## src/rtl/uart_tx.sv

```systemverilog
// uart_tx -- RS-232 serial transmitter with a small write FIFO.
//
// Line format: start(0), D0..D7 LSB first, odd parity, stop(1) with a
// configurable stop length in half-bit units. Bytes written by on-chip logic
// are queued in a power-of-two FIFO and sent back to back with no idle gap.
//
// Ports:
//   CLK_50M        in   system clock, all state changes on posedge
//   BTN_SOUTH      in   asynchronous active-high reset
//   TX_DATA[7:0]   in   byte to queue, sampled when TX_WE=1
//   TX_WE          in   write strobe, one byte per cycle while high
//   TX_FULL        out  FIFO full (registered); writes dropped while high
//   TX_BUSY        out  FIFO non-empty or frame in progress (registered)
//   RS232_DCE_TXD  out  serial line, idle high (registered)
module uart_tx #(
  parameter int CLKS_PER_BIT    = 5208,
  parameter int STOP_HALF_BITS  = 2,
  parameter int FIFO_DEPTH_LOG2 = 2
) (
  input  logic       CLK_50M,
  input  logic       BTN_SOUTH,
  input  logic [7:0] TX_DATA,
  input  logic       TX_WE,
  output logic       TX_FULL,
  output logic       TX_BUSY,
  output logic       RS232_DCE_TXD
);

  localparam int DEPTH       = 1 << FIFO_DEPTH_LOG2;
  localparam int CNT_W       = FIFO_DEPTH_LOG2 + 1;
  localparam int STOP_CYCLES = (STOP_HALF_BITS * CLKS_PER_BIT) / 2;
  localparam int MAX_CYCLES  = (STOP_CYCLES > CLKS_PER_BIT) ? STOP_CYCLES : CLKS_PER_BIT;
  // 13 bits covers one bit time at 9600 baud; widen only if a long stop
  // setting (e.g. 2 stop bits at default rate) would not fit.
  localparam int BAUD_W      = ($clog2(MAX_CYCLES) > 13) ? $clog2(MAX_CYCLES) : 13;

  localparam logic [BAUD_W-1:0] BIT_LAST  = BAUD_W'(CLKS_PER_BIT - 1);
  localparam logic [BAUD_W-1:0] STOP_LAST = BAUD_W'(STOP_CYCLES - 1);
  localparam logic [CNT_W-1:0]  CNT_FULL  = CNT_W'(DEPTH);

  typedef enum logic [2:0] {
    S_IDLE,
    S_START,
    S_DATA,
    S_PARITY,
    S_STOP
  } state_e;

  // ---------------------------------------------------------------------------
  // FIFO
  // ---------------------------------------------------------------------------
  logic [7:0]                 fifo_mem [DEPTH];
  logic [FIFO_DEPTH_LOG2-1:0] wr_ptr_q, wr_ptr_d;
  logic [FIFO_DEPTH_LOG2-1:0] rd_ptr_q, rd_ptr_d;
  logic [CNT_W-1:0]           count_q, count_d;
  logic                       full_q, full_d;
  logic                       busy_q, busy_d;
  logic                       wr_acc;
  logic                       pop;
  logic                       fifo_ne;
  logic [7:0]                 head;

  // ---------------------------------------------------------------------------
  // Transmit FSM state
  // ---------------------------------------------------------------------------
  state_e              state_q, state_d;
  logic [BAUD_W-1:0]   baud_q, baud_d;
  logic [2:0]          bit_q, bit_d;
  logic [7:0]          shift_q, shift_d;
  logic                par_q, par_d;
  logic                txd_q, txd_d;
  logic                bit_end;
  logic                stop_end;

  assign fifo_ne  = (count_q != '0);
  assign head     = fifo_mem[rd_ptr_q];
  // Full is judged on the registered flag, so a pop in the same cycle does
  // not make room for a write that arrives while full.
  assign wr_acc   = TX_WE & ~full_q;
  assign bit_end  = (baud_q == BIT_LAST);
  assign stop_end = (baud_q == STOP_LAST);

  // Storage array: contents are only meaningful between the pointers, so it
  // carries no reset.
  always_ff @(posedge CLK_50M) begin
    if (wr_acc) fifo_mem[wr_ptr_q] <= TX_DATA;
  end

  // Next-state / datapath
  always_comb begin
    state_d = state_q;
    baud_d  = baud_q + BAUD_W'(1);
    bit_d   = bit_q;
    shift_d = shift_q;
    par_d   = par_q;
    pop     = 1'b0;

    case (state_q)
      S_IDLE: begin
        baud_d = '0;
        if (fifo_ne) begin
          pop     = 1'b1;
          state_d = S_START;
        end
      end
      S_START: begin
        if (bit_end) begin
          baud_d  = '0;
          bit_d   = '0;
          state_d = S_DATA;
        end
      end
      S_DATA: begin
        if (bit_end) begin
          baud_d  = '0;
          shift_d = {1'b0, shift_q[7:1]};
          bit_d   = bit_q + 3'd1;
          if (bit_q == 3'd7) state_d = S_PARITY;
        end
      end
      S_PARITY: begin
        if (bit_end) begin
          baud_d  = '0;
          state_d = S_STOP;
        end
      end
      S_STOP: begin
        if (stop_end) begin
          baud_d = '0;
          // Chain straight into the next frame when data is waiting.
          if (fifo_ne) begin
            pop     = 1'b1;
            state_d = S_START;
          end else begin
            state_d = S_IDLE;
          end
        end
      end
      default: begin
        baud_d  = '0;
        state_d = S_IDLE;
      end
    endcase

    // The frame's data is captured only here, so later writes cannot
    // disturb a frame already on the wire.
    if (pop) begin
      shift_d = head;
      par_d   = ~^head;
    end
  end

  // Line driver: registered from the current state, so the line lags the
  // state register by one cycle but every bit keeps its full length.
  always_comb begin
    txd_d = 1'b1;
    case (state_q)
      S_START:  txd_d = 1'b0;
      S_DATA:   txd_d = shift_q[0];
      S_PARITY: txd_d = par_q;
      default:  txd_d = 1'b1;
    endcase
  end

  // FIFO bookkeeping and registered status flags
  always_comb begin
    wr_ptr_d = wr_ptr_q;
    rd_ptr_d = rd_ptr_q;
    if (wr_acc) wr_ptr_d = wr_ptr_q + FIFO_DEPTH_LOG2'(1);
    if (pop)    rd_ptr_d = rd_ptr_q + FIFO_DEPTH_LOG2'(1);
    count_d = count_q + CNT_W'(wr_acc) - CNT_W'(pop);
    full_d  = (count_d == CNT_FULL);
    busy_d  = (state_d != S_IDLE) | (count_d != '0);
  end

  always_ff @(posedge CLK_50M or posedge BTN_SOUTH) begin
    if (BTN_SOUTH) begin
      state_q  <= S_IDLE;
      baud_q   <= '0;
      bit_q    <= '0;
      shift_q  <= '0;
      par_q    <= 1'b0;
      txd_q    <= 1'b1;
      wr_ptr_q <= '0;
      rd_ptr_q <= '0;
      count_q  <= '0;
      full_q   <= 1'b0;
      busy_q   <= 1'b0;
    end else begin
      state_q  <= state_d;
      baud_q   <= baud_d;
      bit_q    <= bit_d;
      shift_q  <= shift_d;
      par_q    <= par_d;
      txd_q    <= txd_d;
      wr_ptr_q <= wr_ptr_d;
      rd_ptr_q <= rd_ptr_d;
      count_q  <= count_d;
      full_q   <= full_d;
      busy_q   <= busy_d;
    end
  end

  assign TX_FULL       = full_q;
  assign TX_BUSY       = busy_q;
  assign RS232_DCE_TXD = txd_q;

endmodule

```

## config.mk

```make
export PLATFORM = ihp-sg13g2
export DESIGN_NAME = uart_tx
export DESIGN_NICKNAME = d
export VERILOG_FILES = /design/src/rtl/uart_tx.sv
export SDC_FILE = /design/constraint.sdc
export NUM_CORES = 1
export LEC_CHECK = 0
export BUFFER_PORTS_ARGS = -buffer_cell sg13g2_buf_4
export CORE_UTILIZATION = 60
export DETAILED_ROUTE_END_ITERATION = 12
export GPL_TIMING_DRIVEN = 0
export PLACE_DENSITY = 0.77
export SYNTH_ARGS = -nofsm -noshare
export SYNTH_HDL_FRONTEND = slang
export SYNTH_SLANG_ARGS = --single-unit
```

## constraint.sdc

```tcl
create_clock -name CLK_50M -period 1.8 [get_ports CLK_50M]
set_input_delay 0.09 -clock CLK_50M [delete_from_list [all_inputs] [get_ports CLK_50M]]
set_output_delay 0.09 -clock CLK_50M [all_outputs]
set_load 0.005 [all_outputs]
```

==> reports/metrics.csv <==
metric,value,unit
status,"complete, but fails checks",
violated checks,max-fanout violations,
drt wl/cell,21.9,um
initial core utilization,61.9,%
top post-synthesis cells by count,"dfrbpq_1, mux2_1, nor2_1",
Clock Path Buffers,2,
CTS tree,done,
Most used DFF post-synth,dfrbpq_1,
largest net degree at the start of global routing,17,
share of post-route cells with drive strength above 1,9.28,%
grt ovf,0,
ant diodes,0,
die height,136,um
initial DRC count,122,
"Avg Cell Area, Syn",21.7,um2
Crit path required time,2.01,ns
Num CTS Buffers,17,
Port Buf Inserts,13,
Cell Pwr Density,659,nW/um2
CP arrival,1.83,ns
number of synthesized register bits,70,
via count,2162,
Area growth syn-to-layout,18.7,%
"Worst Path Class, Setup",flip-flop to flip-flop,
Fin. Hold Viols,0,
Die ar.,18500,um2
fmax,617,MHz
worst hold-check path type,input pin to asynchronous set/reset pin,
Setup crit end kind,flip-flop,
die width,136,um
vias in the first global route,2262,
sequential share of the synthesized area,56.2,%
dpl ws,-0.107,ns
max-fanout violation count,1,
antenna violations before repair,0,
top cell type's share of synthesized area,56.2,%
core area,9860,um2
clock transition at the registers of the reported paths,0.03,ns
Yosys top cell by area,dfrbpq_1,
DRC viols,0,
Final #Nets,380,
Clock Latency Late Sink,0.33,ns
number of library cell types mapped by synthesis,30,
gpl congestion,0.455,
Final Instance Area,7250,um2
Vias/cell,5.73,
Synth area leaders,"dfrbpq_1, mux2_1, mux4_1, xnor2_1, nor2_1",
PnR worst setup slack,0.180,ns
root buf cell,buf_4,
n_taps,0,
fin. max-slew vios,0,
Synth Cell Area,6110,um2
Final period util,90.0,%
clock skew,0.00590,ns
GRT Total Usage,6.93,%
type of origin of the critical path,flip-flop,
Clock Sinks,70,
CP max FO,8,
num rows,26,
Antenna Nets Post-Route,0,
post-synthesis cell count,281,
VDD IR-drop max,10.8,mV
Final min period,1.62,ns
Placed Instance Area,6620,um2
Slew @ Worst Pin,0.901,ns
global-route wire length before repair,14.0,mm
Finished Core Util,73.5,%
Yosys warning count,1,
final wirelength,8.25,mm
num ports,14,
# setup viols final,0,
unrepaired setup endpoints after global routing,no,
Lkg Pwr,217,nW
DRT Pass-1 Iters,4,
Rel. slew slack,64.1,%
"count leader, synth",dfrbpq_1,
H-tree levels,4,
Max-cap violations,0,
DP Wirelength,5.89,mm
[layer usage]
metal | GRT usage, % | vias to the layer above | wire length (um)
Metal3 | 10.5 | 23 | 3530
Metal1 | - | 1199 | -
Metal5 | 0 | - | 0
Metal4 | 0 | 0 | 162
Metal2 | 18.2 | 940 | 4550
[where the power goes]
group	internal, mW	switching [mW]
clock	0.685	0.418
sequential	2.69	0.159
combinational	0.523	0.308
total	3.89	0.885
[registers in the layout (all words and copies together) (netlist names)]
name and flops:
RS232_DCE_TXD 1, TX_BUSY 1, TX_FULL 1, baud_q 13
bit_q 3, count_q 3, fifo_mem 32, par_q 1
rd_ptr_q 2, shift_q 8, state_q 3, wr_ptr_q 2
[cell usage in the layout (no fill, tap or decap)]
cell	instances
nor2_2	1
and3_1	2
nand3_1	6
buf_2	1
dlygate4sd3_1	9
nand4_1	2
tiehi	32
nand2_1	15
o21ai_1	14
or2_1	1
dfrbpq_1	70
and4_1	3
a22oi_1	2
mux4_1	8
buf_4	15
nand3b_1	2
or3_1	4
inv_1	21
buf_8	17
and2_1	4
nor3_1	7
a21oi_1	7
mux2_1	49
nand2b_1	3
nor2_1	27
nor4_1	2
nor2b_1	4
a21o_1	1
nor3_2	1
xnor2_1	15
xor2_1	11
buf_1	21
[final cells by class]
class                   count  area, um2
flip-flops and latches     70       3430
fillers                   406       2610
multi-input cells         191       2540
repair buffers             38        468
clock buffers              17        392
tie cells                  32        232
plain buffers               8       67.1
inverters                  11       59.9
clock inverters            10       54.4
[kinds of logic (layout without fill, tap and decap cells)]
group	after synthesis	after routing	synth area share (%)
other	1	32	0.119
buffers and inverters	19	84	2.08
and+or+nand+nor	84	84	12.2
AOI/OAI and AO/OA	24	24	3.68
DFF	70	70	56.2
muxes	57	57	19.5
xor gates and xnor gates	26	26	6.18
[worst paths after layout]
| path | depth (start not counted) | endpoint | start | slack (ns) |
|---|---|---|---|---|
| max | 7 | shift_q[1] | baud_q[1] | 0.18 |
| min | 3 | state_q[2] | BTN_SOUTH | 0.12 |
| max reg2reg | 7 | shift_q[1] | baud_q[1] | 0.18 |
| min reg2reg | 2 | par_q | par_q | 0.29 |
| max in group asynchronous | 6 | baud_q[8] | BTN_SOUTH | 0.93 |
| min in group CLK_50M | 2 | par_q | par_q | 0.29 |
[critical path, cell delays in order, from the launching register on]
cell and delay (ns):
dfrbpq_1 0.23, and4_1 0.22, nand4_1 0.15, o21ai_1 0.18, nand3b_1 0.23, buf_4 0.14, buf_1 0.18, mux2_1 0.18
[timing repair]
action	CTS	global route
setup buffers	1	2
setup endpoints to repair	8	9
endpoints found under the hold margin	32	1
gates resized for setup	0	0
hold buffers	8	1
pin swaps	1	2
[metrics by stage]
stage	std cells	hold slack [ns]	TNS, ns	power, mW
finish	377	0.117	0	4.78
global route	377	0.123	0	5.01
CTS	374	0.00725	0	4.81
detailed placement	338	0.282	-0.718	3.69
global placement	325	0.272	0	3.66
floorplan	312	0.219	0	3.50
No activity file was read; power rests on OpenSTA's default activity.
